File: config.mk
export PLATFORM = asap7
export DESIGN_NAME = instr_sequencer
export DESIGN_NICKNAME = d
export VERILOG_FILES = /design/src/rtl/seq_pkg.sv /design/src/rtl/seq_fifo.sv /design/src/rtl/instr_sequencer.sv
export SDC_FILE = /design/constraint.sdc
export NUM_CORES = 1
export LEC_CHECK = 0
export ABC_CLOCK_PERIOD_IN_PS = 720
export BUFFER_PORTS_ARGS = -buffer_cell BUFx4_ASAP7_75t_R
export CORE_UTILIZATION = 45
export CORNER = WC
export CTS_CLUSTER_DIAMETER = 8
export DETAILED_ROUTE_END_ITERATION = 16
export PLACE_DENSITY = 0.65
export SETUP_SLACK_MARGIN = 5.0
export SYNTH_ARGS = -nofsm -noshare
export SYNTH_HDL_FRONTEND = slang
export SYNTH_HIERARCHICAL = 1
export SYNTH_MINIMUM_KEEP_SIZE = 0
export SYNTH_SLANG_ARGS = --single-unit
File: constraint.sdc
# times in ps, capacitances in fF
create_clock -name clk -period 720 [get_ports clk]
set_clock_uncertainty 15 [all_clocks]
set_input_delay 144 -clock clk [delete_from_list [all_inputs] [get_ports clk]]
set_output_delay 144 -clock clk [all_outputs]
set_load 5 [all_outputs]
File: src/rtl/seq_pkg.sv
// Shared types and constants for the instruction sequencer.
// Holds the FSM state encoding, the HALT opcode and the opcode field bounds.
package seq_pkg;

    typedef enum logic [1:0] {
        IDLE   = 2'b00,
        RUN    = 2'b01,
        HALTED = 2'b10
    } seq_state_e;

    localparam int OPC_MSB = 15;
    localparam int OPC_LSB = 10;
    localparam logic [5:0] HALT_OPCODE = 6'h3F;

    // True when the opcode field of an instruction is the HALT opcode.
    function automatic logic is_halt(input logic [15:0] instr);
        return (instr[OPC_MSB:OPC_LSB] == HALT_OPCODE);
    endfunction

endpackage

File: src/rtl/seq_fifo.sv
// Instruction buffer for the sequencer: circular FIFO with pointers that
// wrap modulo DEPTH and an occupancy counter one bit wider than the
// pointers, so that full and empty can be told apart. flush empties it.
module seq_fifo #(
    parameter int DEPTH = 4,
    parameter int WIDTH = 16
) (
    input  logic             clk,
    input  logic             rst,
    input  logic             flush,
    input  logic             push,
    input  logic             pop,
    input  logic [WIDTH-1:0] din,
    output logic [WIDTH-1:0] dout,
    output logic             full,
    output logic             empty
);

    localparam int PTR_W = $clog2(DEPTH);
    localparam logic [PTR_W:0] FULL_CNT = (PTR_W + 1)'(DEPTH);

    logic [WIDTH-1:0] mem_r [DEPTH];
    logic [PTR_W-1:0] wr_ptr_r;
    logic [PTR_W-1:0] rd_ptr_r;
    logic [PTR_W:0]   count_r;
    logic             push_s;
    logic             pop_s;

    assign full   = (count_r == FULL_CNT);
    assign empty  = (count_r == (PTR_W + 1)'(0));
    assign push_s = push & ~full;
    assign pop_s  = pop & ~empty;
    assign dout   = mem_r[rd_ptr_r];

    // Write the accepted instruction into the slot at the tail.
    always_ff @(posedge clk) begin
        if (push_s) begin
            mem_r[wr_ptr_r] <= din;
        end
    end

    // Advance pointers and occupancy; a push and a pop together cancel out.
    always_ff @(posedge clk) begin
        if (rst || flush) begin
            wr_ptr_r <= '0;
            rd_ptr_r <= '0;
            count_r  <= '0;
        end else begin
            if (push_s) begin
                wr_ptr_r <= wr_ptr_r + PTR_W'(1);
            end
            if (pop_s) begin
                rd_ptr_r <= rd_ptr_r + PTR_W'(1);
            end
            case ({push_s, pop_s})
                2'b10:   count_r <= count_r + (PTR_W + 1)'(1);
                2'b01:   count_r <= count_r - (PTR_W + 1)'(1);
                default: count_r <= count_r;
            endcase
        end
    end

endmodule

File: src/rtl/instr_sequencer.sv
// Instruction sequencer: buffers instructions from a producer and, once
// started, issues them one per cycle to the CPU datapath until a HALT
// opcode is popped. HALT is consumed silently; a start in HALTED flushes
// the buffer and returns to IDLE.
// Optional feature: define SEQ_ISSUE_COUNT_EN to build the saturating
// issue counter; otherwise issue_count is tied to zero.
module instr_sequencer
    import seq_pkg::*;
#(
    parameter int DEPTH = 4,
    parameter int CNT_W = 8
) (
    input  logic             clk,
    input  logic             rst,
    input  logic [15:0]      in_instr,
    input  logic             in_valid,
    output logic             in_ready,
    input  logic             start,
    output logic [15:0]      instruction_out,
    output logic             instruction_valid,
    output logic             busy,
    output logic             halted,
    output logic [CNT_W-1:0] issue_count
);

    seq_state_e  state_r;
    seq_state_e  state_next_s;
    logic        flush_s;
    logic        push_s;
    logic        pop_s;
    logic        full_s;
    logic        empty_s;
    logic [15:0] head_s;
    logic        head_is_halt_s;
    logic        issue_s;
    logic [15:0] instr_out_r;
    logic        instr_valid_r;

    assign in_ready       = ~full_s & (state_r != HALTED);
    assign push_s         = in_valid & in_ready;
    assign pop_s          = (state_r == RUN) & ~empty_s;
    assign head_is_halt_s = is_halt(head_s);
    assign issue_s        = pop_s & ~head_is_halt_s;
    assign busy           = (state_r == RUN);
    assign halted         = (state_r == HALTED);

    assign instruction_out   = instr_out_r;
    assign instruction_valid = instr_valid_r;

    seq_fifo #(
        .DEPTH (DEPTH),
        .WIDTH (16)
    ) u_fifo (
        .clk   (clk),
        .rst   (rst),
        .flush (flush_s),
        .push  (push_s),
        .pop   (pop_s),
        .din   (in_instr),
        .dout  (head_s),
        .full  (full_s),
        .empty (empty_s)
    );

    // FSM state register.
    always_ff @(posedge clk) begin
        if (rst) begin
            state_r <= IDLE;
        end else begin
            state_r <= state_next_s;
        end
    end

    // Next-state decode; leaving HALTED also flushes the buffer.
    always_comb begin
        state_next_s = state_r;
        flush_s      = 1'b0;
        case (state_r)
            IDLE: begin
                if (start) begin
                    state_next_s = RUN;
                end else begin
                    state_next_s = IDLE;
                end
            end
            RUN: begin
                if (pop_s && head_is_halt_s) begin
                    state_next_s = HALTED;
                end else begin
                    state_next_s = RUN;
                end
            end
            HALTED: begin
                if (start) begin
                    state_next_s = IDLE;
                    flush_s      = 1'b1;
                end else begin
                    state_next_s = HALTED;
                end
            end
            default: begin
                state_next_s = IDLE;
            end
        endcase
    end

    // Issue register: a popped non-HALT instruction appears for one cycle;
    // the data holds its last value otherwise.
    always_ff @(posedge clk) begin
        if (rst) begin
            instr_out_r   <= 16'h0000;
            instr_valid_r <= 1'b0;
        end else if (issue_s) begin
            instr_out_r   <= head_s;
            instr_valid_r <= 1'b1;
        end else begin
            instr_out_r   <= instr_out_r;
            instr_valid_r <= 1'b0;
        end
    end

`ifdef SEQ_ISSUE_COUNT_EN
    logic [CNT_W-1:0] issue_count_r;

    // Count issued instructions, saturating at the all-ones value.
    always_ff @(posedge clk) begin
        if (rst) begin
            issue_count_r <= '0;
        end else if (issue_s && (issue_count_r != {CNT_W{1'b1}})) begin
            issue_count_r <= issue_count_r + CNT_W'(1);
        end else begin
            issue_count_r <= issue_count_r;
        end
    end

    assign issue_count = issue_count_r;
`else
    assign issue_count = {CNT_W{1'b0}};
`endif

endmodule

==> impl_metrics.env, run 1 <==
export IMPL_clkPwrFrac=0.198
export IMPL_worst_pin_slew_ps=233
export IMPL_fin_tns_setup_ps=0
export IMPL_cts_buffers=9
export IMPL_r2r_end="instruction_out[15]$_SDFFE_PP0P_"
export IMPL_route_detailed_drc=0
export IMPL_postCtsResizedCells=0
export IMPL_highest_layer="M5"
export IMPL_pwr_share_seq=0.525
export IMPL_reg2reg_depth=6
export IMPL_p_int_w=0.000255
export IMPL_ys_seq_elements=92
export IMPL_final_hold_violation_count=0
export IMPL_yosys_cell_types_count=30
export IMPL_yosysWarnings=33
export IMPL_cp_data_required_time_ps=794
export IMPL_seq_area_frac_synth=0.415
export IMPL_die_area_um2=195
export IMPL_row_count=44
export IMPL_yosysMostFrequentCell="DFFHQNx1"
export IMPL_ir_worst_vdd_mv=1.18
export IMPL_sw_frac_of_total=0.272
export IMPL_critical_path_arrival_ps=636
export IMPL_wl_m3_um=508
export IMPL_synth_xor_area_share=0.00745
export IMPL_fin_util=0.480
export IMPL_area_delta_synth_final_pct=5.26
export IMPL_hp_start="rst"
export IMPL_clockBufferDepth=2
export IMPL_min_period_ps=562
export IMPL_drv_slew=0
export IMPL_p_switching_w=0.0000955
export IMPL_fin_cells=621
export IMPL_synthTopCellsByCount="DFFHQNx1, INVx1, AO21x1"
export IMPL_grt_pass1_vias=3818
export IMPL_synth_top_cell_by_area="DFFHQNx1"
export IMPL_r2r_slack_ps=158
export IMPL_antenna_cells=0
export IMPL_crit_path_end_kind="flop"
export IMPL_synth_fa_ha_area_frac=0
export IMPL_cts_setup_buffers=0
export IMPL_cts_root_buf="BUFx4"
export IMPL_dr_pass1_iters=2
export IMPL_hold_buffers=0
export IMPL_synth_comb_area_leader="compound AO/OA/AOI/OAI gates"
export IMPL_setup_worst_path_end="instruction_out[15]$_SDFFE_PP0P_"
export IMPL_nets=548
export IMPL_synth_cells=520
export IMPL_wl_m2_um=491
export IMPL_htreeDepth=3
export IMPL_p_leak_nw=803
export IMPL_wl_m4_um=70
export IMPL_avgSynthCellArea_um2=0.124
export IMPL_clkTransAtPathRegs_ps=39
export IMPL_post_dp_hpwl_um=755
export IMPL_rsz0062_at_grt="false"
export IMPL_hold_class="input port to flop"
export IMPL_setup_viol=0
export IMPL_core_area_um2=142
export IMPL_post_route_period_util=0.780
export IMPL_synth_top_area_share=0.415
export IMPL_initial_core_util=0.456
export IMPL_crit_type="flop to flop"
export IMPL_power_density_nw_per_um2=5170
export IMPL_layout_drive_gt1_share=0.296
export IMPL_die_w_um=14.0
export IMPL_synth_area_leaders="DFFHQNx1, AO21x1, OA211x2"
export IMPL_grt_pass1_wl_um=1790
export IMPL_drtIter0Drc=33
export IMPL_ys_async_sr_fraction=0
export IMPL_insertion_delay_ps=95
export IMPL_cts_sinks=92
export IMPL_routed_wl_um=1110
export IMPL_p_comb_frac=0.277
export IMPL_io_pin_count=48
export IMPL_place_inst=605
export IMPL_vias_per_cell=6.48
export IMPL_syn_area_um2=64.6
export IMPL_synthSimpleGateAreaFrac=0.188
export IMPL_postRouteAntennaNets=0
export IMPL_cap_violations=0
export IMPL_synthFlopType="DFFHQNx1"
export IMPL_crit_path_max_fanout=32
export IMPL_portBuffers=39
export IMPL_slew_headroom=0.271
export IMPL_grt_overflow=0
export IMPL_outcome="completed"
export IMPL_post_drt_wl_per_cell_um=1.78
export IMPL_die_h_um=14.0
export IMPL_vias=4021
export IMPL_synth_compound_area_frac=0.244
export IMPL_grt_max_degree=33
export IMPL_max_freq_mhz=1780
export IMPL_gr_usage_all_layers=0.0722
export IMPL_startpoint_type="flop"
export IMPL_whs_ps=62.5
export IMPL_cts_tree="done"
export IMPL_gp_congestion=0.521
[layer usage]
layer,global-route usage,vias to the layer above
M1,-,1683
M2,0.166,2141
M3,0.136,161
M4,0.0221,36
M5,0.0286,0
M6,0,0
M7,0,-
[cells by family (layout without fill, tap and decap cells)]
logic type / Yosys count / in the layout
AO/OA/AOI/OAI: 156 / 156
XOR/XNOR: 3 / 3
buffers and inverters: 136 / 142
flip-flops: 92 / 92
other: 1 / 8
AND/OR/NAND/NOR: 132 / 132
[worst min-delay path by stage]
stage / end / slack, ps / cells past startpoint
after floorplan: instruction_out[10]$_SDFFE_PP0P_ / 66 / 1
after detailed placement: instruction_out[12]$_SDFFE_PP0P_ / 70 / 1
after global placement: instruction_out[12]$_SDFFE_PP0P_ / 69 / 1
after CTS: state_r[1]$_SDFF_PP0_ / 59 / 2
after global routing: state_r[1]$_SDFF_PP0_ / 55 / 2
final: state_r[1]$_SDFF_PP0_ / 63 / 2
[final cells by class]
cell class              instances  area, um2
clock buffers                  16       1.74
fillers                       752       73.8
inverters                      80       3.51
multi-input cells             291       28.4
flip-flops and latches         92       26.9
well taps                      88       2.57
tie cells                       8      0.350
repair buffers                 46       4.56
[critical path, stage by stage, from the launching register on]
cell and delay [ps]:
DFFHQNx3 159, BUFx6f 70, OA211x2 60, AO21x1 51, NAND3x2 67, NAND2x2 59
OA211x2 68
[power by group through the flow]
stage / sequential (W) / combinational (W) / clock, W
floorplan: 0.000187 / 0.0000907 / 0
global placement: 0.000190 / 0.0000963 / 0
global route: 0.000186 / 0.000103 / 0.0000745
finish: 0.000185 / 0.0000975 / 0.0000695
detailed placement: 0.000190 / 0.0000970 / 0
CTS: 0.000185 / 0.0000976 / 0.0000708
[sequential cells by signal, summed over array words and instances, names as in the netlist, named ones only]
register           flops
instruction_out       16
instruction_valid      1
state_r                2
u_fifo/count_r         3
u_fifo/mem_r          64
u_fifo/rd_ptr_r        2
u_fifo/wr_ptr_r        2
[per-stage QoR]
stage          area (um2)  worst slack, ps  power, W
2_1_floorplan        64.9              184  0.000278
3_3_place_gp         66.3              174  0.000286
3_5_place_dp         66.3              166  0.000287
4_1_cts              68.0              159  0.000353
5_1_grt              68.0              138  0.000363
6_report             68.0              158  0.000352
[layout by cell type, fill, tap and decap left out, types with 10 or more instances in the layout]
cell	synthesis	layout
AND3x1	37	37
BUFx4	0	48
OA211x2	34	34
OA21x2	21	21
DFFHQNx1	92	91
NOR2x1	39	39
AO21x1	74	74
BUFx2	26	10
AO21x2	19	19
INVx1	79	79
NAND2x1	33	33
Power figures use the tool's default switching activity.
==> run 2, diff against run 1 <==
--- a/config.mk
+++ b/config.mk
@@ -5,7 +5,7 @@
 export SDC_FILE = /design/constraint.sdc
 export NUM_CORES = 1
 export LEC_CHECK = 0
-export ABC_CLOCK_PERIOD_IN_PS = 720
+export ABC_CLOCK_PERIOD_IN_PS = 560
 export BUFFER_PORTS_ARGS = -buffer_cell BUFx4_ASAP7_75t_R
 export CORE_UTILIZATION = 45
 export CORNER = WC
==> constraint.sdc (replaced) <==
# times in ps, capacitances in fF
create_clock -name clk -period 560 [get_ports clk]
set_clock_uncertainty 15 [all_clocks]
set_input_delay 112 -clock clk [delete_from_list [all_inputs] [get_ports clk]]
set_output_delay 112 -clock clk [all_outputs]
set_load 5 [all_outputs]
==> run 2 against run 1 <==
Register-to-register slack worse by 120 ps. Power up 26%. Critical path depth up 2. Worst setup slack worse by 120 ps. Via count up 2.1%. Routed wire length up 3.0%. Global-route usage about the same. Sequential share of layout area down 0.52 points. Fmax up 8.7%. Count of clock-buffer cells in the layout down 2. Clock power up 13%. Critical path type unchanged.
==> impl_metrics.env, run 2 (synthesis gave the netlist of run 1 again) <==
export IMPL_die_w_um=14.0
export IMPL_antenna_cells=0
export IMPL_area_delta_synth_final_pct=6.66
export IMPL_slew_headroom=0.521
export IMPL_p_comb_frac=0.287
export IMPL_grt_max_degree=33
export IMPL_cts_sinks=92
export IMPL_p_int_w=0.000317
export IMPL_multi_input_area_um2=28.4
export IMPL_regArea_um2=26.9
export IMPL_grt_overflow=0
export IMPL_rsz0062_at_grt="false"
export IMPL_io_pin_count=48
export IMPL_cts_tree="done"
export IMPL_p_leak_nw=832
export IMPL_final_common_cell="DFFHQNx1"
export IMPL_min_period_ps=517
export IMPL_drtIter0Drc=73
export IMPL_row_count=44
export IMPL_htreeDepth=3
export IMPL_vias=4104
export IMPL_critical_path_arrival_ps=575
export IMPL_gr_usage_all_layers=0.0724
export IMPL_vias_per_cell=6.48
export IMPL_max_freq_mhz=1930
export IMPL_sw_frac_of_total=0.281
export IMPL_clkTransAtPathRegs_ps=38
export IMPL_final_hold_violation_count=0
export IMPL_die_area_um2=195
export IMPL_routed_wl_um=1140
export IMPL_finalWorstSetupSlack_ps=42.9
export IMPL_cts_buffers=9
export IMPL_p_switching_w=0.000124
export IMPL_grt_pass1_wl_um=1790
export IMPL_initial_core_util=0.456
export IMPL_place_ws_ps=25.4
export IMPL_cap_violations=0
export IMPL_core_area_um2=142
export IMPL_startpoint_type="flop"
export IMPL_postCtsResizedCells=0
export IMPL_fillCellCount=746
export IMPL_hold_buffers=0
export IMPL_drv_slew=0
export IMPL_post_dp_hpwl_um=789
export IMPL_power_density_nw_per_um2=6420
export IMPL_largest_register_ffs=64
export IMPL_post_drt_wl_per_cell_um=1.80
export IMPL_layout_drive_gt1_share=0.312
export IMPL_gp_congestion=0.533
export IMPL_grt_pass1_vias=3793
export IMPL_pwr_share_seq=0.535
export IMPL_post_route_period_util=0.923
export IMPL_insertion_delay_ps=94
export IMPL_cts_setup_buffers=0
export IMPL_fin_tns_setup_ps=0
export IMPL_hold_class="input port to flop"
export IMPL_nets=560
export IMPL_ir_worst_vdd_mv=1.55
export IMPL_postRouteAntennaNets=0
export IMPL_clockBufferDepth=2
export IMPL_largest_register="u_fifo/mem_r"
export IMPL_crit_path_end_kind="flop"
export IMPL_outcome="completed"
export IMPL_crit_type="flop to flop"
export IMPL_setup_viol=0
export IMPL_route_detailed_drc=0
export IMPL_worst_pin_slew_ps=153
export IMPL_final_cell_mix="DFFHQNx1, INVx1, AO21x1, BUFx4, NOR2x1"
export IMPL_crit_path_max_fanout=16
export IMPL_cp_data_required_time_ps=618
export IMPL_clkPwrFrac=0.178
export IMPL_cts_root_buf="BUFx4"
export IMPL_portBuffers=39
export IMPL_dr_pass1_iters=4
export IMPL_die_h_um=14.0
-- run 2: cell types whose count changed in the layout (fill, tap and decap cells not counted) --
cell / before / now
BUFx5: 0 / 1
INVx3: 0 / 2
BUFx10: 2 / 0
BUFx3: 0 / 5
BUFx6f: 1 / 4
BUFx2: 10 / 14
BUFx4f: 1 / 0
-- run 2: cell type report --
type                            count  area share
Multi-Input combinational cell    291       0.412
Tie cell                            8     0.00508
Clock inverter                      2     0.00212
Tap cell                           88      0.0372
Clock buffer                       14      0.0186
Sequential cell                    92       0.390
Inverter                           80      0.0510
Timing Repair Buffer               58      0.0838
-- run 2: through the flow --
step / area [um2] / utilization / instances / total power, W / hold slack, ps
floorplan: 64.9 / - / 527 / 0.000357 / 65.7
global placement: 67.1 / 0.473 / 614 / 0.000368 / 68.5
detailed placement: 67.1 / 0.473 / 614 / 0.000370 / 69.6
CTS: 68.5 / 0.483 / 630 / 0.000444 / 26.9
global route: 68.9 / 0.486 / 633 / 0.000457 / 23.4
finish: 68.9 / 0.486 / 633 / 0.000443 / 29.5
-- run 2: power groups by stage --
stage / Combinational [W] / Sequential [W] / Clock, W
after global placement: 0.000125 / 0.000243 / 0
final: 0.000127 / 0.000237 / 0.0000787
after detailed placement: 0.000126 / 0.000243 / 0
after CTS: 0.000127 / 0.000237 / 0.0000799
after global routing: 0.000134 / 0.000239 / 0.0000845
after floorplan: 0.000116 / 0.000241 / 0
-- run 2: final timing paths --
| check | startpoint | end | slack [ps] | cells past startpoint |
|---|---|---|---|---|
| max reg2reg | flop | instruction_out[4]$_SDFFE_PP0P_ | 43 | 8 |
| min | rst | state_r[1]$_SDFF_PP0_ | 30 | 2 |
| min reg2reg | instruction_out[10]$_SDFFE_PP0P_ | instruction_out[10]$_SDFFE_PP0P_ | 68 | 1 |
| max | flop | instruction_out[4]$_SDFFE_PP0P_ | 43 | 8 |
-- run 2: layer usage --
layer | up-vias | share of wire | routed length, um | GRT usage
M5 | 0 | 0.032 | 36 | 0.0275
M6 | 0 | 0 | 0 | 0
M7 | - | 0 | 0 | 0
M2 | 2155 | 0.44 | 506 | 0.174
M4 | 34 | 0.079 | 90 | 0.0196
M1 | 1707 | - | - | -
M3 | 208 | 0.44 | 506 | 0.133
-- run 2: worst max-delay path, stage by stage, from the launching register on --
cell and delay, ps:
DFFHQNx3 122, BUFx3 50, NAND2x1 20, OA211x2 41, AO21x1 33, AND4x2 62
NAND3x2 32, NAND2x2 59, OA211x2 58
==> run 3, diff against run 2 <==
--- a/config.mk
+++ b/config.mk
@@ -5,11 +5,11 @@
 export SDC_FILE = /design/constraint.sdc
 export NUM_CORES = 1
 export LEC_CHECK = 0
-export ABC_CLOCK_PERIOD_IN_PS = 560
+export ABC_CLOCK_PERIOD_IN_PS = 630
 export BUFFER_PORTS_ARGS = -buffer_cell BUFx4_ASAP7_75t_R
 export CORE_UTILIZATION = 45
 export CORNER = WC
-export CTS_CLUSTER_DIAMETER = 8
+export CTS_CLUSTER_DIAMETER = 40
 export DETAILED_ROUTE_END_ITERATION = 16
 export PLACE_DENSITY = 0.65
 export SETUP_SLACK_MARGIN = 5.0
==> constraint.sdc (replaced) <==
# times in ps, capacitances in fF
create_clock -name clk -period 630 [get_ports clk]
set_clock_uncertainty 15 [all_clocks]
set_input_delay 126 -clock clk [delete_from_list [all_inputs] [get_ports clk]]
set_output_delay 126 -clock clk [all_outputs]
set_load 1 [all_outputs]
==> run 3 against run 2 <==
Clock power fell by 4.4%. Critical path depth fell by 1. Via count fell by 2.4%. Largest cell class unchanged. Fmax fell by 4.4%. Count of clock-buffer cells in the layout fell by 1. Routed wire length fell by 3.9%. Highest routed layer unchanged. First-iteration DRC count rose by 25%.
==> impl_metrics.env, run 3 (synthesis gave the netlist of run 1 again) <==
export IMPL_place_area_um2=66.7
export IMPL_area_delta_synth_final_pct=5.60
export IMPL_hp_start="rst"
export IMPL_clkTransAtPathRegs_ps=38
export IMPL_setup_viol=0
export IMPL_post_route_period_util=0.858
export IMPL_drv_slew=0
export IMPL_fin_tns_setup_ps=0
export IMPL_postRouteAntennaNets=0
export IMPL_worst_pin_slew_ps=155
export IMPL_clockBufferDepth=2
export IMPL_drtIter0Drc=91
export IMPL_post_drt_wl_per_cell_um=1.75
export IMPL_cts_buffers=9
export IMPL_route_detailed_drc=0
export IMPL_cts_root_buf="BUFx4"
export IMPL_hold_buffers=0
export IMPL_cts_tree="done"
export IMPL_portBuffers=39
export IMPL_final_hold_violation_count=0
export IMPL_wl_m2_um=488
export IMPL_die_h_um=14.0
export IMPL_cts_setup_buffers=0
export IMPL_final_cell_mix="DFFHQNx1, INVx1, AO21x1, BUFx4, NOR2x1"
export IMPL_gp_congestion=0.534
export IMPL_ir_worst_vdd_mv=1.53
export IMPL_power_density_nw_per_um2=5770
export IMPL_grt_overflow=0
export IMPL_cp_data_required_time_ps=688
export IMPL_core_area_um2=142
export IMPL_largest_register="u_fifo/mem_r"
export IMPL_die_w_um=14.0
export IMPL_outcome="completed"
export IMPL_nets=553
export IMPL_postCtsResizedCells=0
export IMPL_final_common_cell="DFFHQNx1"
export IMPL_max_freq_mhz=1850
export IMPL_cts_sinks=92
export IMPL_holdPathStages=2
export IMPL_reg2reg_depth=7
export IMPL_crit_path_max_fanout=26
export IMPL_insertion_delay_ps=93
export IMPL_grt_pass1_vias=3848
export IMPL_crit_type="flop to flop"
export IMPL_stdcell_area_um2=68.2
export IMPL_largest_register_ffs=64
export IMPL_wl_m3_um=503
export IMPL_die_area_um2=195
export IMPL_routed_wl_um=1100
export IMPL_gr_usage_all_layers=0.0716
export IMPL_grt_max_degree=33
export IMPL_grt_pass1_wl_um=1790
export IMPL_cap_violations=0
export IMPL_wl_m4_um=66
export IMPL_row_count=44
export IMPL_antenna_cells=0
export IMPL_p_leak_nw=810
export IMPL_slew_headroom=0.515
export IMPL_htreeDepth=3
export IMPL_min_period_ps=541
export IMPL_layout_drive_gt1_share=0.300
export IMPL_vias=4006
export IMPL_rsz0062_at_grt="false"
export IMPL_vias_per_cell=6.42
export IMPL_post_dp_hpwl_um=777
export IMPL_critical_path_arrival_ps=599
export IMPL_initial_core_util=0.456
export IMPL_hold_class="input port to flop"
export IMPL_dr_pass1_iters=4
export IMPL_crit_path_end_kind="flop"
export IMPL_startpoint_type="flop"
export IMPL_io_pin_count=48
run 3: changes by cell type in the layout (fill, tap and decap cells not counted), sizes merged:
cell	delta
BUF	-8
INV	-1
run 3: power breakdown:
part / switching, W / leakage (nW) / total, W / internal, W
Combinational: 0.0000446 / 513 / 0.000108 / 0.0000630
Clock: 0.0000417 / 26.3 / 0.0000752 / 0.0000335
Sequential: 0.0000186 / 270 / 0.000210 / 0.000191
Total: 0.000105 / 810 / 0.000394 / 0.000288
run 3: layout make-up:
class                      count  area (um2)
sequential                    92        26.9
timing repair buffer          51        4.97
fill                         760        73.6
clock buffer                  13        1.47
clock inverter                 1      0.0729
multi-input combinational    291        28.4
inverter                      80        3.51
tap                           88        2.57
tie                            8       0.350
run 3: final timing paths:
kind,slack (ps),end
max,89,instruction_out[4]$_SDFFE_PP0P_
min,44,state_r[1]$_SDFF_PP0_
max reg2reg,89,instruction_out[4]$_SDFFE_PP0P_
min reg2reg,68,instruction_out[13]$_SDFFE_PP0P_
run 3: metrics by stage:
stage	setup WS [ps]	util	hold slack, ps	std cells	power [W]
2_1_floorplan	94.0	-	65.7	527	0.000313
4_1_cts	86.5	0.481	42.7	624	0.000395
3_3_place_gp	98.8	0.470	68.5	610	0.000323
5_1_grt	64.3	0.481	38.1	624	0.000407
6_report	89.3	0.481	44.0	624	0.000394
3_5_place_dp	90.2	0.470	69.6	610	0.000324
run 3: layer usage:
layer | track usage | share of wire
M2 | 0.166 | 0.45
M3 | 0.137 | 0.46
M4 | 0.0188 | 0.060
M5 | 0.0279 | 0.034
M6 | 0 | 0
M7 | 0 | 0
run 3: worst max-delay path, stage by stage, from the launching register on:
cell      delay, ps
DFFHQNx3        171
NAND2x1          36
OA21x2           37
AO21x1           32
AND4x2           61
NAND3x2          41
NAND2x2          66
OA211x2          58
